File: config.mk
export PLATFORM = asap7
export DESIGN_NAME = reg_bank_seq_flat
export DESIGN_NICKNAME = d
export VERILOG_FILES = /design/src/rtl/reg_bank_pkg.sv /design/src/rtl/reg_bank_seq_if.sv /design/src/rtl/reg_bank_rf.sv /design/src/rtl/reg_bank_seq.sv /design/src/flat_wrapper.sv
export SDC_FILE = /design/constraint.sdc
export NUM_CORES = 1
export LEC_CHECK = 0
export BUFFER_PORTS_ARGS = -buffer_cell BUFx2_ASAP7_75t_R
export CORE_UTILIZATION = 30
export CORNER = BC
export CTS_CLUSTER_DIAMETER = 20
export DETAILED_ROUTE_END_ITERATION = 10
export PLACE_DENSITY_LB_ADDON = 0.15
export SLEW_MARGIN = 15
export SYNTH_ARGS = -nofsm -noshare
export SYNTH_HDL_FRONTEND = slang
export SYNTH_SLANG_ARGS = --single-unit
File: constraint.sdc
# times in ps, capacitances in fF
create_clock -name clk -period 210 [get_ports clk]
set_input_delay 10.5 -clock clk [delete_from_list [all_inputs] [get_ports clk]]
set_output_delay 10.5 -clock clk [all_outputs]
set_load 10 [all_outputs]
File: src/rtl/reg_bank_pkg.sv
// Shared definitions for the register-bank sequencer: widths, instruction
// field positions, the FSM state encoding and small decode helpers.
package reg_bank_pkg;

   localparam int DATA_W  = 8;
   localparam int REG_CNT = 8;
   localparam int ADDR_W  = $clog2(REG_CNT);
   localparam int INSTR_W = 16;
   localparam int OP_W    = 3;
   localparam int FLAG_W  = 3;

   // Instruction field bit positions
   localparam int LDI_BIT     = 15;
   localparam int OP_MSB      = 14;
   localparam int OP_LSB      = 12;
   localparam int LDI_DST_MSB = 14;
   localparam int LDI_DST_LSB = 12;
   localparam int IMM_MSB     = 7;
   localparam int IMM_LSB     = 0;
   localparam int DST_MSB     = 11;
   localparam int DST_LSB     = 9;
   localparam int SRCX_MSB    = 8;
   localparam int SRCX_LSB    = 6;
   localparam int SRCY_MSB    = 5;
   localparam int SRCY_LSB    = 3;

   typedef logic [DATA_W-1:0]  data_t;
   typedef logic [ADDR_W-1:0]  addr_t;
   typedef logic [INSTR_W-1:0] instr_t;
   typedef logic [OP_W-1:0]    op_t;
   typedef logic [FLAG_W-1:0]  flags_t;

   typedef enum logic [1:0] {
      IDLE = 2'd0,
      RD   = 2'd1,
      EX   = 2'd2,
      DONE = 2'd3
   } state_t;

   function automatic logic is_ldi(instr_t instr);
      return instr[LDI_BIT];
   endfunction

   // Destination field lives in a different place for LDI and ALU formats
   function automatic addr_t dst_of(instr_t instr);
      return instr[LDI_BIT] ? instr[LDI_DST_MSB:LDI_DST_LSB] : instr[DST_MSB:DST_LSB];
   endfunction

endpackage

File: src/rtl/reg_bank_seq_if.sv
// Instruction handshake, ALU operand/result, flag, retire and debug-read
// signals of the sequencer. The sequencer is the slave; whoever issues
// instructions and models the ALU is the master.
interface reg_bank_seq_if;
   import reg_bank_pkg::*;

   instr_t instr_i;
   logic   instr_valid_i;
   logic   instr_ready_o;
   data_t  alu_rx_o;
   data_t  alu_ry_o;
   op_t    alu_sel_op_o;
   data_t  alu_r0_i;
   flags_t alu_ban_i;
   flags_t flags_o;
   logic   done_o;
   addr_t  rd_addr_i;
   data_t  rd_data_o;

   modport slave (
      input  instr_i, instr_valid_i, alu_r0_i, alu_ban_i, rd_addr_i,
      output instr_ready_o, alu_rx_o, alu_ry_o, alu_sel_op_o, flags_o, done_o, rd_data_o
   );

   modport master (
      output instr_i, instr_valid_i, alu_r0_i, alu_ban_i, rd_addr_i,
      input  instr_ready_o, alu_rx_o, alu_ry_o, alu_sel_op_o, flags_o, done_o, rd_data_o
   );

endinterface

File: src/rtl/reg_bank_rf.sv
// Register file: one synchronous write port, two combinational operand read
// ports and a registered debug read port. All entries clear on reset.
module reg_bank_rf #(
   parameter int DATA_W  = reg_bank_pkg::DATA_W,
   parameter int REG_CNT = reg_bank_pkg::REG_CNT,
   localparam int ADDR_W = $clog2(REG_CNT)
) (
   input  logic              clk,
   input  logic              rst_n,
   input  logic              we,
   input  logic [ADDR_W-1:0] waddr,
   input  logic [DATA_W-1:0] wdata,
   input  logic [ADDR_W-1:0] raddr_x,
   output logic [DATA_W-1:0] rdata_x,
   input  logic [ADDR_W-1:0] raddr_y,
   output logic [DATA_W-1:0] rdata_y,
   input  logic [ADDR_W-1:0] dbg_addr,
   output logic [DATA_W-1:0] dbg_data
);

   logic [DATA_W-1:0] bank [REG_CNT];

   // Bank storage: clear on reset, single write port
   // NOTE: every entry is reset because software relies on registers reading
   // zero after reset; this keeps the array in flops rather than a RAM.
   always_ff @(posedge clk or negedge rst_n) begin
      if (!rst_n) begin
         for (int i = 0; i < REG_CNT; i++) begin
            bank[i] <= '0;
         end
      end else if (we) begin
         // NOTE: non-blocking so every reader this edge sees the pre-write value.
         bank[waddr] <= wdata;
      end
   end

   assign rdata_x = bank[raddr_x];
   assign rdata_y = bank[raddr_y];

   // Debug read: registered, so a same-edge write shows up one cycle later
   always_ff @(posedge clk or negedge rst_n) begin
      if (!rst_n) begin
         dbg_data <= '0;
      end else begin
         dbg_data <= bank[dbg_addr];
      end
   end

endmodule

File: src/rtl/reg_bank_seq.sv
// Operand/write-back sequencer around a combinational 8-bit ALU. Accepts
// LDI and ALU instructions, stages operands to the ALU for one cycle, then
// writes the result (or immediate) back and latches the ALU flags.
module reg_bank_seq
   import reg_bank_pkg::*;
(
   input logic           clk,
   input logic           rst_n,
   reg_bank_seq_if.slave bus
);

   state_t state;
   state_t state_nxt;
   instr_t instr_q;
   logic   accept;
   logic   wr_en;
   logic   flags_en;
   addr_t  wr_addr;
   data_t  wr_data;
   data_t  rdata_x;
   data_t  rdata_y;
   data_t  rx_q;
   data_t  ry_q;
   op_t    sel_op_q;
   flags_t flags_q;

   assign bus.instr_ready_o = (state == IDLE);
   assign bus.done_o        = (state == DONE);
   assign accept            = bus.instr_valid_i & bus.instr_ready_o;

   // State register
   always_ff @(posedge clk or negedge rst_n) begin
      if (!rst_n) begin
         state <= IDLE;
      end else begin
         state <= state_nxt;
      end
   end

   // Next-state and write-strobe decode
   always_comb begin
      // NOTE: defaults first so no path leaves a signal unassigned (no latches).
      state_nxt = state;
      wr_en     = 1'b0;
      flags_en  = 1'b0;
      case (state)
         IDLE: begin
            if (accept) begin
               state_nxt = is_ldi(bus.instr_i) ? EX : RD;
            end
         end
         RD: begin
            state_nxt = EX;
         end
         EX: begin
            wr_en     = 1'b1;
            flags_en  = ~is_ldi(instr_q);
            state_nxt = DONE;
         end
         DONE: begin
            state_nxt = IDLE;
         end
         default: begin
            state_nxt = IDLE;
         end
      endcase
   end

   // Instruction latch, loaded only on a handshake in IDLE
   always_ff @(posedge clk or negedge rst_n) begin
      if (!rst_n) begin
         instr_q <= '0;
      end else if (accept) begin
         instr_q <= bus.instr_i;
      end
   end

   // ALU operand registers: change only at the end of RD, hold otherwise
   always_ff @(posedge clk or negedge rst_n) begin
      if (!rst_n) begin
         rx_q     <= '0;
         ry_q     <= '0;
         sel_op_q <= '0;
      end else if (state == RD) begin
         rx_q     <= rdata_x;
         ry_q     <= rdata_y;
         sel_op_q <= instr_q[OP_MSB:OP_LSB];
      end
   end

   // Flag register: captures ALU Ban when an ALU instruction retires
   always_ff @(posedge clk or negedge rst_n) begin
      if (!rst_n) begin
         flags_q <= '0;
      end else if (flags_en) begin
         flags_q <= bus.alu_ban_i;
      end
   end

   assign wr_addr = dst_of(instr_q);
   assign wr_data = is_ldi(instr_q) ? instr_q[IMM_MSB:IMM_LSB] : bus.alu_r0_i;

   assign bus.alu_rx_o     = rx_q;
   assign bus.alu_ry_o     = ry_q;
   assign bus.alu_sel_op_o = sel_op_q;
   assign bus.flags_o      = flags_q;

   reg_bank_rf u_rf (
      .clk      (clk),
      .rst_n    (rst_n),
      .we       (wr_en),
      .waddr    (wr_addr),
      .wdata    (wr_data),
      .raddr_x  (instr_q[SRCX_MSB:SRCX_LSB]),
      .rdata_x  (rdata_x),
      .raddr_y  (instr_q[SRCY_MSB:SRCY_LSB]),
      .rdata_y  (rdata_y),
      .dbg_addr (bus.rd_addr_i),
      .dbg_data (bus.rd_data_o)
   );

endmodule

File: src/flat_wrapper.sv
// flat-port wrapper written by rule: the top's interface ports become plain ports
module reg_bank_seq_flat import reg_bank_pkg::*;
  (clk, rst_n, bus_instr_i, bus_instr_valid_i, bus_alu_r0_i, bus_alu_ban_i, bus_rd_addr_i, bus_instr_ready_o, bus_alu_rx_o, bus_alu_ry_o, bus_alu_sel_op_o, bus_flags_o, bus_done_o, bus_rd_data_o);
  reg_bank_seq_if bus_i ();
  input logic clk;
  input logic rst_n;
  input wire logic [$bits(bus_i.instr_i)-1:0] bus_instr_i;
  input wire logic [$bits(bus_i.instr_valid_i)-1:0] bus_instr_valid_i;
  input wire logic [$bits(bus_i.alu_r0_i)-1:0] bus_alu_r0_i;
  input wire logic [$bits(bus_i.alu_ban_i)-1:0] bus_alu_ban_i;
  input wire logic [$bits(bus_i.rd_addr_i)-1:0] bus_rd_addr_i;
  output wire logic [$bits(bus_i.instr_ready_o)-1:0] bus_instr_ready_o;
  output wire logic [$bits(bus_i.alu_rx_o)-1:0] bus_alu_rx_o;
  output wire logic [$bits(bus_i.alu_ry_o)-1:0] bus_alu_ry_o;
  output wire logic [$bits(bus_i.alu_sel_op_o)-1:0] bus_alu_sel_op_o;
  output wire logic [$bits(bus_i.flags_o)-1:0] bus_flags_o;
  output wire logic [$bits(bus_i.done_o)-1:0] bus_done_o;
  output wire logic [$bits(bus_i.rd_data_o)-1:0] bus_rd_data_o;
  assign bus_i.instr_i = bus_instr_i;
  assign bus_i.instr_valid_i = bus_instr_valid_i;
  assign bus_i.alu_r0_i = bus_alu_r0_i;
  assign bus_i.alu_ban_i = bus_alu_ban_i;
  assign bus_i.rd_addr_i = bus_rd_addr_i;
  assign bus_instr_ready_o = bus_i.instr_ready_o;
  assign bus_alu_rx_o = bus_i.alu_rx_o;
  assign bus_alu_ry_o = bus_i.alu_ry_o;
  assign bus_alu_sel_op_o = bus_i.alu_sel_op_o;
  assign bus_flags_o = bus_i.flags_o;
  assign bus_done_o = bus_i.done_o;
  assign bus_rd_data_o = bus_i.rd_data_o;
  reg_bank_seq u_core (.clk(clk), .rst_n(rst_n), .bus(bus_i));
endmodule
* Word level (Yosys, flattened, before mapping)
Cells that the tools add are included.
** Storage, ports and cells
- Memories kept :: 0
- Input bits :: 33
- Latch bits :: 0
- Bits in registers :: 112
- Bits in read-only memories :: 0
- Logic and storage cells :: 51
- Memory bits (writable) :: 0
- Output and inout bits :: 32
** Operators by class
- Div/mod/pow operators :: 0
- Add/sub/neg operators :: 0
- Shift-type cells :: 0
- Magnitude comparators :: 5
- Bitwise gates (word level) :: 6
- Eq/ne operators :: 4
- Mux-type cells :: 19
- Reduce and logical (&&, ||, !) cells :: 2
- $mul :: 0
** Operator list (number)
- $bmux 8 s3 :: 3
- $bwmux 64 :: 1
- $mux 8 :: 8
- $demux 8 s3 :: 1
- $ge 4x4->1 const B :: 4
- $not 3->4 :: 4
- $pmux 2 s4 :: 1
- $eq 2x2->1 const B :: 2
- $lt 4x1->1 const B :: 1
- $mux 2 :: 2
- $mux 3 :: 1
- $eq 2x1->1 const B :: 1
- $logic_not 2->1 :: 1
- $mux 1 :: 2
- $ne 2x2->1 const B :: 1
- $and 1x1->1 :: 1
- $logic_and 1x1->1 :: 1
- $not 1->1 :: 1

* Logic depth before layout (Yosys ltp)
Gate-level depths: netlist (run 1).
- Depth after elaboration :: 7
- Mapped depth :: 7
- Mapped depth without buffers :: 4

* Cells and area by module
Synthesis (run 1) repeated with hierarchy kept, for this count alone.
** Unflattened totals
- Cells, all modules :: 737
- Area, all modules :: 99.348 um^2
** Modules (own cells, without submodules)
- reg_bank_rf :: times used 1, cells each 541, sequential area each 27.294 um^2, area each 71.340 um^2
- reg_bank_seq :: times used 1, cells each 196, sequential area each 15.163 um^2, area each 28.008 um^2

* Worst setup path before layout (run 1)
No wires, ideal clock.
- Path kind :: register to register
- Start point :: reg u_core.state[0]
- End point :: reg u_core.ry_q[0] (netlist: u_core.bus.alu_ry_o[0])
- Stages on the path, launching flop included :: 5
- Clock period less this slack :: 176.9 ps
- Data required time :: 195.2 ps
- Path buffers :: 1
- Slack :: 33.1 ps
- Setup time :: 14.8 ps
- Data arrival time :: 162.2 ps
- Cell sequence :: DFFASRHQNx1 > INVx1 > NAND2x1 > BUFx2 > OA31x2
** On the way
- Longest elaborated chain between the ends :: 1
** RTL lines
- from (decl) :: line reg_bank_seq.sv:12 : state_t state;
- from (signal assigned) :: line reg_bank_seq.sv:36 : state <= state_nxt;
- $eq 2x1->1 :: line reg_bank_seq.sv:84 : end else if (state == RD) begin
- to (signal assigned) :: line reg_bank_seq.sv:86 : ry_q <= rdata_y;
- to (decl) :: line reg_bank_seq.sv:23 : data_t ry_q;
Every way passes these cells.
A chain may end at the register's enable or synchronous reset.

* Worst setup path after layout (run 1)
- Start point :: reg u_core.instr_q[3]
- End point :: reg u_core.ry_q[6] (netlist: u_core.bus.alu_ry_o[6])
** On the way
- Longest elaborated chain between the ends :: 4
** RTL lines
- from (decl) :: line reg_bank_seq.sv:14 : instr_t instr_q;
- from (signal assigned) :: line reg_bank_seq.sv:74 : instr_q <= bus.instr_i;
- $not 3->4 (not written as such) :: line reg_bank_rf.sv:38 : assign rdata_y = bank[raddr_y];
- $bmux 8 s3 :: line reg_bank_rf.sv:38
- $mux 8 (not written as such) (2 in a row) :: line reg_bank_rf.sv:38
Every way passes these cells. The select of a mux whose other input is x is not followed.

==> results of run 1 <==
[layer usage]
| metal | GRT usage [%] | up-vias |
|---|---|---|
| M7 | 0 | - |
| M6 | 0 | 0 |
| M5 | 1.34 | 0 |
| M4 | 1.68 | 58 |
| M3 | 15.9 | 326 |
| M2 | 20.2 | 4511 |
| M1 | - | 2983 |
[synthesized netlist by cell type (all sizes together) (9+ instances only)]
library cell	number	area share [%]
AND4	64	6.4
OR3	9	0.77
AOI21	68	7.8
BUF	58	4.5
INV	81	3.5
AO21	117	10
OA211	56	6.4
DFFASRHQN	112	42
OA31	16	3.4
NAND2	66	5.6
OA21	18	1.8
NOR2	64	5.5
[final cells by class]
type | count | area share [%]
multi-input combinational | 503 | 42.4
clock buffer | 11 | 0.873
sequential | 112 | 34.8
tie | 112 | 4.02
inverter | 81 | 2.92
clock inverter | 4 | 0.467
tap | 136 | 3.25
timing repair buffer | 165 | 11.2
[what timing repair did]
action	CTS	global route
setup buffers	0	1
hold buffers	66	0
setup endpoints to repair	0	20
resized for setup	0	2
endpoints found under the hold margin	52	0
[metrics by stage]
stage          total power [mW]  utilization (%)  worst slack (ps)
2_1_floorplan              4.69                -              33.1
3_3_place_gp               5.28             34.1              15.1
3_5_place_dp               5.29             34.1              11.4
4_1_cts                    5.78             36.0              3.09
5_1_grt                    5.99             36.1             0.696
6_report                   5.78             36.1              7.84
[worst max path at each step]
stage | start | endpoint | slack (ps) | cells after the start
after floorplan | u_core.state[0] | u_core.bus.alu_ry_o[0] | 33 | 4
after global placement | u_core.instr_q[15] | u_core.u_rf.bank[58] | 15 | 5
after detailed placement | u_core.instr_q[15] | u_core.u_rf.bank[48] | 11 | 5
after CTS | u_core.state[1] | bus_instr_ready_o | 3 | 3
after global routing | u_core.state[1] | bus_instr_ready_o | 0.7 | 3
final | u_core.instr_q[3] | u_core.bus.alu_ry_o[6] | 8 | 5
[worst max-delay path: cells and delay by family (launching register included)]
family          cells  cell delay (ps)
simple gates        1               19
flops               1               51
buf+inv             1               27
compound gates      3               59
[registers in the layout, summed over array words and instances, names as in the netlist]
register and count:
u_core.bus.flags_o 3, u_core.u_rf.dbg_data 8, u_core.bus.alu_ry_o 8, u_core.state 2, u_core.u_rf.bank 64, u_core.bus.alu_sel_op_o 3
u_core.bus.alu_rx_o 8, u_core.instr_q 16
[kinds of logic (layout without fill, tap and decap cells)]
logic type | after synthesis | in the layout
AO/OA/AOI/OAI | 279 | 279
buffers and inverters | 139 | 261
flip-flops | 112 | 112
other | 1 | 112
AND/OR/NAND/NOR | 224 | 224
[power by group through the flow]
stage	clock network (mW)	logic, mW	registers [mW]
after global placement	0	3.45	1.84
after floorplan	0	2.96	1.73
final	0.405	3.57	1.81
after detailed placement	0	3.45	1.84
after global routing	0.433	3.72	1.83
after CTS	0.413	3.56	1.81
==> results_dict.tcl, run 1 <==
set metrics [dict create \
    powerDensity_nw_per_um2 47400 \
    dr.pass1.iters 3 \
    io-pin-count 65 \
    worstSetupPathType "reg2reg" \
    num_antenna_cells 0 \
    filler_cell_count 1754 \
    area_growth_pct 19.2 \
    yosys.area_share.simple_pct 20.7 \
    dp.cells 1042 \
    synth_comb_area_leader "compound AO/OA/AOI/OAI gates" \
    internal_power_mw 2.99 \
    clkPwrFrac_pct 7.0 \
    drc 0 \
    nNetsFinal 1017 \
    worst_pin_slew_ps 110 \
    die_w_um 20.5 \
    min_path_cells 5 \
    crit_chain "BUFx24, NAND2x1, OA211x2, AO21x1, OA31x2" \
    max_stage_delay_ps 51 \
    max_slew_margin_pct 65.5 \
    dieHeight_um 20.5 \
    start_kind "register" \
    fin_skew_ps 4.59 \
    seqCellArea_um2 42.5 \
    min_path_type "in2reg" \
    finalHoldViolCount 0 \
    dpl_cell_area_um2 115 \
    pwr-share-comb_pct 61.7 \
    multi_input_area_um2 51.7 \
    grt_max_degree 67 \
    drv_slew 0 \
    r2r_cells 5 \
    initial_core_util_pct 30.3 \
    syn_area_um2 102 \
    syn-mean-instance-area_um2 0.135 \
    drt_wl_total_mm 2.75 \
    wl_m4_um 153 \
    r2r_slack_ps 8 \
    critPathMaxFanout 66 \
    cts.clk_slew.worst_paths_ps 25 \
    htree_levels 3 \
    layout_worst_path_cycle_share_pct 96.3 \
    dp_hpwl_mm 2.06 \
    route.m3.wl_mm 1.33 \
    synth-xor-area-share_pct 0 \
    routed.top_layer "M5" \
    min_to "u_core.instr_q[9]" \
    clk_latency_ps 53 \
    gp_congestion 0.553 \
    final_cell_mix "BUFx2 (132), AO21x1 (117), DFFASRHQNx1 (112), TIEHIx1 (112), INVx1 (80)" \
    die-area_um2 419 \
    finalInstanceArea_um2 122 \
    drv_cap 0 \
    ys_types 21 \
    route.detailed.vias_per_inst 7.01 \
    antenna_left 0 \
    layout.cells.most_common "BUFx2" \
    final_layout_size_suffix_gt1_share_pct 28.2 \
    min_from "bus_instr_i[9]" \
    avgRoutedWirePerCell_um 2.45 \
    worstPathRequired_ps 250 \
    core-area_um2 338 \
    finalSetupTns_ps 0 \
    yosysWarnings 1 \
    rsz0062_at_grt "false" \
    rows 68 \
    grt_pass1_wl_mm 4.06 \
    cts_buffers 9 \
    synthAdderAreaFrac_pct 0 \
    critical_path_arrival_ps 242 \
    power_switching_mw 2.79 \
    dr_total_vias 7878 \
    synth_compound_area_share_pct 29.8 \
    instances_no_fill 1124 \
    ys_seq_area_share_pct 41.5 \
    m2_length_mm 1.21 \
    async_flop_share_pct 100 \
    endpoint_kind "register" \
    synth_seq_cells 112 \
    drtIter0Drc 217 \
    port_buffers 64 \
    power.leakage_nw 58.5 \
    grt_overflow 0 \
    fin_crit_ps 202 \
    cts_sinks 112 \
    slowest_stage "DFFASRHQNx1" \
    setup_viol 0 \
    p_sw_share_pct 48.3 \
    fmax_mhz 4950 \
    max-clock-path-buffers 2 \
    synth_cells 755 \
    cts_tree "built" \
    grt_pass1_vias 6907 \
    cts_root_buf "BUFx4" \
    p_seq_share_pct 31.3 \
    worstReg2RegEnd "u_core.bus.alu_ry_o[6]" \
    irDropWorstVdd_uv 10900 \
    hold-worst-slack_ps 3.08 \
    track_usage_pct 8.02 \
    ys.flop_type "DFFASRHQNx1" \
    status "completed" \
    timing.rr.start "u_core.instr_q[3]" \
]
Power figures use the tool's default switching activity.
==> run 2: changes to the inputs <==
--- a/config.mk
+++ b/config.mk
@@ -6,6 +6,9 @@
 export NUM_CORES = 1
 export LEC_CHECK = 0
 export BUFFER_PORTS_ARGS = -buffer_cell BUFx2_ASAP7_75t_R
+export CELL_PAD_IN_SITES_DETAIL_PLACEMENT = 0
+export CELL_PAD_IN_SITES_GLOBAL_PLACEMENT = 2
+export CORE_ASPECT_RATIO = 1.75
 export CORE_UTILIZATION = 30
 export CORNER = BC
 export CTS_CLUSTER_DIAMETER = 20
==> run 2 against run 1 <==
Net effect:
- combinational power about the same
- fmax down 1.3%
- sequential power about the same
- clock power increased by 54%
- non-clock buffer count fell by 5
- worst setup slack lost 2.7 ps
==> results_dict.tcl, run 2 (synthesis results as in run 1) <==
set metrics [dict create \
    top_regs "u_core.u_rf.bank x64, u_core.instr_q x16" \
    num_antenna_cells 0 \
    min_path_type "in2reg" \
    route.detailed.vias_per_inst 6.67 \
    pwr-share-comb_pct 59.5 \
    drtIter0Drc 211 \
    regMostFlops "u_core.u_rf.bank" \
    dp_hpwl_mm 2.26 \
    rsz0062_at_grt "true" \
    gp_congestion 0.608 \
    fmax_mhz 4880 \
    finalSetupTns_ps 0 \
    drv_slew 0 \
    port_buffers 64 \
    p_seq_share_pct 30.1 \
    worstPathRequired_ps 249 \
    critical_path_arrival_ps 244 \
    fin_util_pct 36.6 \
    setup_viol 0 \
    dr.pass1.iters 5 \
    cts.clk_slew.worst_paths_ps 17 \
    dr_total_vias 7768 \
    rows 90 \
    fin_crit_ps 205 \
    r2r_cells 5 \
    antenna_left 0 \
    critPathMaxFanout 11 \
    grt_pass1_vias 6720 \
    grt_max_degree 41 \
    finalPower_mw 6.00 \
    initial_core_util_pct 30.2 \
    crit_family "compound AO/OA/AOI/OAI gates" \
    p_sw_share_pct 47.0 \
    cts_root_buf "BUFx8" \
    worst_pin_slew_ps 79.1 \
    status "completed" \
    crit_chain "BUFx3, INVx2, AO32x1, NAND3x1, AOI21x1" \
    area_growth_pct 21.1 \
    die-area_um2 422 \
    powerDensity_nw_per_um2 48500 \
    irDropWorstVdd_uv 9710 \
    nNetsFinal 1012 \
    cts_buffers 9 \
    grt_pass1_wl_mm 4.21 \
    layout_worst_path_cycle_share_pct 97.6 \
    dieHeight_um 26.4 \
    internal_power_mw 3.18 \
    slowest_stage "NAND3x1" \
    avgRoutedWirePerCell_um 2.50 \
    drt_wl_total_mm 2.91 \
    clk_latency_ps 46 \
    track_usage_pct 8.47 \
    layout.cells.most_common "BUFx2" \
    cts_tree "built" \
    max-clock-path-buffers 2 \
    htree_levels 3 \
    power.leakage_nw 59.5 \
    core-area_um2 339 \
    max_slew_margin_pct 75.3 \
    grt_overflow 0 \
    crit_cells 5 \
    max_stage_delay_ps 56 \
    power_switching_mw 2.82 \
    final_cell_mix "BUFx2 (125), AO21x1 (117), DFFASRHQNx1 (112), TIEHIx1 (112), INVx1 (80)" \
    start_kind "register" \
    final_layout_size_suffix_gt1_share_pct 28.0 \
    finalHoldViolCount 0 \
    path_buf_inv 2 \
    drv_cap 0 \
    io-pin-count 65 \
    drc 0 \
    cts_sinks 112 \
    worstSetupPathType "reg2reg" \
    clkPwrFrac_pct 10.4 \
    die_w_um 16.0 \
    endpoint_kind "register" \
    largest_reg_flops 64 \
    fin_skew_ps 3.35 \
    min_path_cells 4 \
]
[run 2: cell types whose count changed in the layout (fill, tap and decap cells not counted), moves of 2 or more]
cell	before	now
BUFx6f	12	15
BUFx4f	2	0
BUFx2	132	125
BUFx4	9	0
BUFx12	0	3
BUFx8	0	11
[run 2: layer usage]
metal	wire [µm]	track usage [%]	share of wire, %
M7	0	0	0
M6	0	0	0
M5	53	2.03	1.8
M4	109	1.71	3.8
M3	1670	19.6	57
M2	1080	17.3	37
[run 2: power by group through the flow]
stage / Combinational (mW) / Clock [mW] / Sequential [mW]
after floorplan: 2.96 / 0 / 1.73
after global placement: 3.47 / 0 / 1.84
after detailed placement: 3.49 / 0 / 1.84
after CTS: 3.60 / 0.640 / 1.81
after global routing: 3.73 / 0.658 / 1.84
final: 3.57 / 0.625 / 1.81
[run 2: worst register-to-register path, stage delays in order, from the launching register on]
cell and delay, ps:
DFFASRHQNx1 51, BUFx3 19, INVx2 9, AO32x1 47
NAND3x1 58, AOI21x1 14
[run 2: path summary, 6_finish.rpt]
path | start | endpoint | slack, ps
setup / recovery | u_core.instr_q[15] | u_core.u_rf.bank[29] | 5
hold / removal | bus_instr_i[15] | u_core.instr_q[15] | 4
setup reg to reg | u_core.instr_q[15] | u_core.u_rf.bank[29] | 5
hold reg to reg | u_core.bus.alu_sel_op_o[0] | u_core.bus.alu_sel_op_o[0] | 39
max in group asynchronous | rst_n | u_core.instr_q[7] | 170
min in group asynchronous | rst_n | u_core.u_rf.dbg_data[3] | 5
[run 2: what timing repair did]
action	in CTS	in global routing
hold buffers	60	1
resized for setup	1	0
hold endpoints to repair	40	5
setup buffers	2	0
endpoints found under the setup margin	13	9
[run 2: area by class of cell]
cell class                 instances  area, µm²
inverter                          81       3.56
clock inverter                     2      0.175
tap                              180       5.25
tie                              112       4.90
sequential                       112       42.5
timing repair buffer             160       13.0
fill                            1763        215
clock buffer                      14       2.62
multi-input combinational        503       51.9
[run 2: through the flow]
| stage | setup slack, ps | hold WS (ps) | std cells | instance area [µm²] |
|---|---|---|---|---|
| 2_1_floorplan | 33.1 | -6.40 | 866 | 107 |
| 3_3_place_gp | 4.78 | 25.2 | 1085 | 116 |
| 3_5_place_dp | 1.84 | 25.3 | 1085 | 116 |
| 4_1_cts | 5.67 | 0.960 | 1163 | 124 |
| 5_1_grt | -2.25 | 3.44 | 1164 | 124 |
| 6_report | 5.13 | 4.45 | 1164 | 124 |
==> run 3: changes to the inputs <==
--- a/config.mk
+++ b/config.mk
@@ -8,7 +8,7 @@
 export BUFFER_PORTS_ARGS = -buffer_cell BUFx2_ASAP7_75t_R
 export CELL_PAD_IN_SITES_DETAIL_PLACEMENT = 0
 export CELL_PAD_IN_SITES_GLOBAL_PLACEMENT = 2
-export CORE_ASPECT_RATIO = 1.75
+export CORE_ASPECT_RATIO = 0.75
 export CORE_UTILIZATION = 30
 export CORNER = BC
 export CTS_CLUSTER_DIAMETER = 20
==> run 3 against run 2 <==
Net effect:
- the run now ends with hold timing unresolved
- non-clock buffer count fell by 2
- cell count decreased by 5.7%
- final area fell by 1.3%
- worst setup slack gained 0.099 ps
- global-route usage down 0.091 points
- sequential power hardly changed
- core utilization up 0.099 points
- die area fell by 0.50%
- critical path type unchanged
- critical endpoint is now u_core.bus.alu_ry_o[0]
==> results_dict.tcl, run 3 (synthesis results as in run 1) <==
set metrics [dict create \
    fin_crit_ps 205 \
    slowest_stage "DFFASRHQNx1" \
    layout_worst_path_cycle_share_pct 97.5 \
    largest_reg_flops 64 \
    dr_total_vias 8226 \
    crit_family "compound AO/OA/AOI/OAI gates" \
    regMostFlops "u_core.u_rf.bank" \
    critical_path_arrival_ps 236 \
    place_ws_ps 20.6 \
    area_growth_pct 19.5 \
    final_layout_size_suffix_gt1_share_pct 27.8 \
    cts_setup_buffers 0 \
    cts_sinks 112 \
    cts_buffers 9 \
    top_regs "u_core.u_rf.bank x64, u_core.instr_q x16" \
    max-clock-path-buffers 2 \
    worst_pin_slew_ps 98.8 \
    route.detailed.vias_per_inst 7.49 \
    max_slew_margin_pct 69.1 \
    finalPower_mw 5.95 \
    cts_tree "built" \
    cts_hold_buf 59 \
    dp_hpwl_mm 2.23 \
    max_stage_delay_ps 54 \
    num_antenna_cells 0 \
    die-area_um2 420 \
    setup_viol 0 \
    track_usage_pct 8.38 \
    worstSetupPathType "reg2reg" \
    worstReg2RegEnd "u_core.bus.alu_ry_o[0]" \
    drtIter0Drc 225 \
    dr.pass1.iters 4 \
    power.leakage_nw 59.2 \
    port_buffers 64 \
    die_w_um 23.3 \
    irDropWorstVdd_uv 11700 \
    drv_cap 0 \
    grt_max_degree 65 \
    powerDensity_nw_per_um2 48700 \
    antenna_left 0 \
    layout.cells.most_common "BUFx2" \
    final_cell_mix "BUFx2 (124), AO21x1 (117), DFFASRHQNx1 (112), TIEHIx1 (112), INVx1 (80)" \
    finalHoldViolCount 3 \
    multi_input_area_um2 51.7 \
    nNetsFinal 1010 \
    r2r_slack_ps 5 \
    finalWorstSetupSlack_ps 5.23 \
    finalSetupTns_ps 0 \
    status "finished with violations" \
    rsz0062_at_grt "false" \
    fin_skew_ps 5.12 \
    dpl_cell_area_um2 115 \
    worstPathRequired_ps 241 \
    timing.rr.start "u_core.instr_q[3]" \
    cts_root_buf "BUFx8" \
    min_path_type "in2async" \
    start_kind "register" \
    filler_cell_count 1667 \
    r2r_cells 5 \
    core-area_um2 333 \
    grt_overflow 0 \
    fmax_mhz 4880 \
    avgRoutedWirePerCell_um 2.64 \
    rows 58 \
    clk_latency_ps 47 \
    critPathMaxFanout 64 \
    hold-worst-slack_ps -3.04 \
    drt_wl_total_mm 2.90 \
    io-pin-count 65 \
    violations "hold timing" \
    dieHeight_um 18.0 \
    cts.clk_slew.worst_paths_ps 22 \
    finalInstanceArea_um2 122 \
    grt_pass1_vias 7076 \
    gp_congestion 0.623 \
    initial_core_util_pct 30.7 \
    path_buf_inv 1 \
    grt_pass1_wl_mm 4.26 \
    drc 0 \
    drv_slew 0 \
    endpoint_kind "register" \
    crit_chain "BUFx24, NAND2x1, OA211x2, AO21x1, OA31x2" \
    post_cts_resized 0 \
    htree_levels 3 \
    seqCellArea_um2 42.5 \
    fin_util_pct 36.7 \
]
-- run 3: cell types whose count changed in the layout (fill, tap and decap cells not counted), moves of 2 or more --
cell / previous run / this run
BUFx6f: 15 / 8
BUFx3: 20 / 24
BUFx12: 3 / 0
BUFx24: 0 / 2
CKINVDCx6p67: 0 / 2
-- run 3: final cells by class --
type | count | share of cell area, %
clock inverter | 6 | 1.05
multi-input combinational | 503 | 42.3
tie | 112 | 4.01
tap | 116 | 2.77
inverter | 81 | 2.91
clock buffer | 10 | 1.43
sequential | 112 | 34.7
timing repair buffer | 158 | 10.8
-- run 3: how the worst max path moves through the flow --
stage,startpoint,endpoint,depth (start not counted)
6_report,u_core.instr_q[3],u_core.bus.alu_ry_o[0],5
5_1_grt,u_core.state[1],u_core.instr_q[2],6
4_1_cts,u_core.state[1],u_core.instr_q[14],6
3_5_place_dp,u_core.instr_q[15],u_core.u_rf.bank[38],5
3_3_place_gp,u_core.instr_q[15],u_core.u_rf.bank[46],5
2_1_floorplan,u_core.state[0],u_core.bus.alu_ry_o[0],4
-- run 3: routing by layer --
layer / wire length [µm] / global-route usage, % / vias up
M6: 0 / 0 / 0
M3: 1280 / 14.9 / 517
M7: 0 / 0 / -
M4: 211 / 1.94 / 78
M5: 59 / 1.42 / 0
M2: 1350 / 23.0 / 4661
M1: - / - / 2970
-- run 3: stage by stage --
stage	std cells	hold slack [ps]
finish	1098	-3.04
global route	1098	0.590
detailed placement	1022	25.5
global placement	1022	25.3
floorplan	866	-6.40
CTS	1097	0.00180
-- run 3: worst register-to-register path: cells and delay by family, from the launching register on --
family          cells  stage delay (ps)
compound gates      3               59
simple gates        1               49
flops               1               54
buf+inv             1               30
-- run 3: power by group --
| part | leakage [nW] | internal (mW) | total, mW | switching (mW) |
|---|---|---|---|---|
| clock | 2.09 | 0.243 | 0.561 | 0.317 |
| combinational | 43.4 | 1.48 | 3.56 | 2.07 |
| sequential | 13.7 | 1.37 | 1.84 | 0.470 |
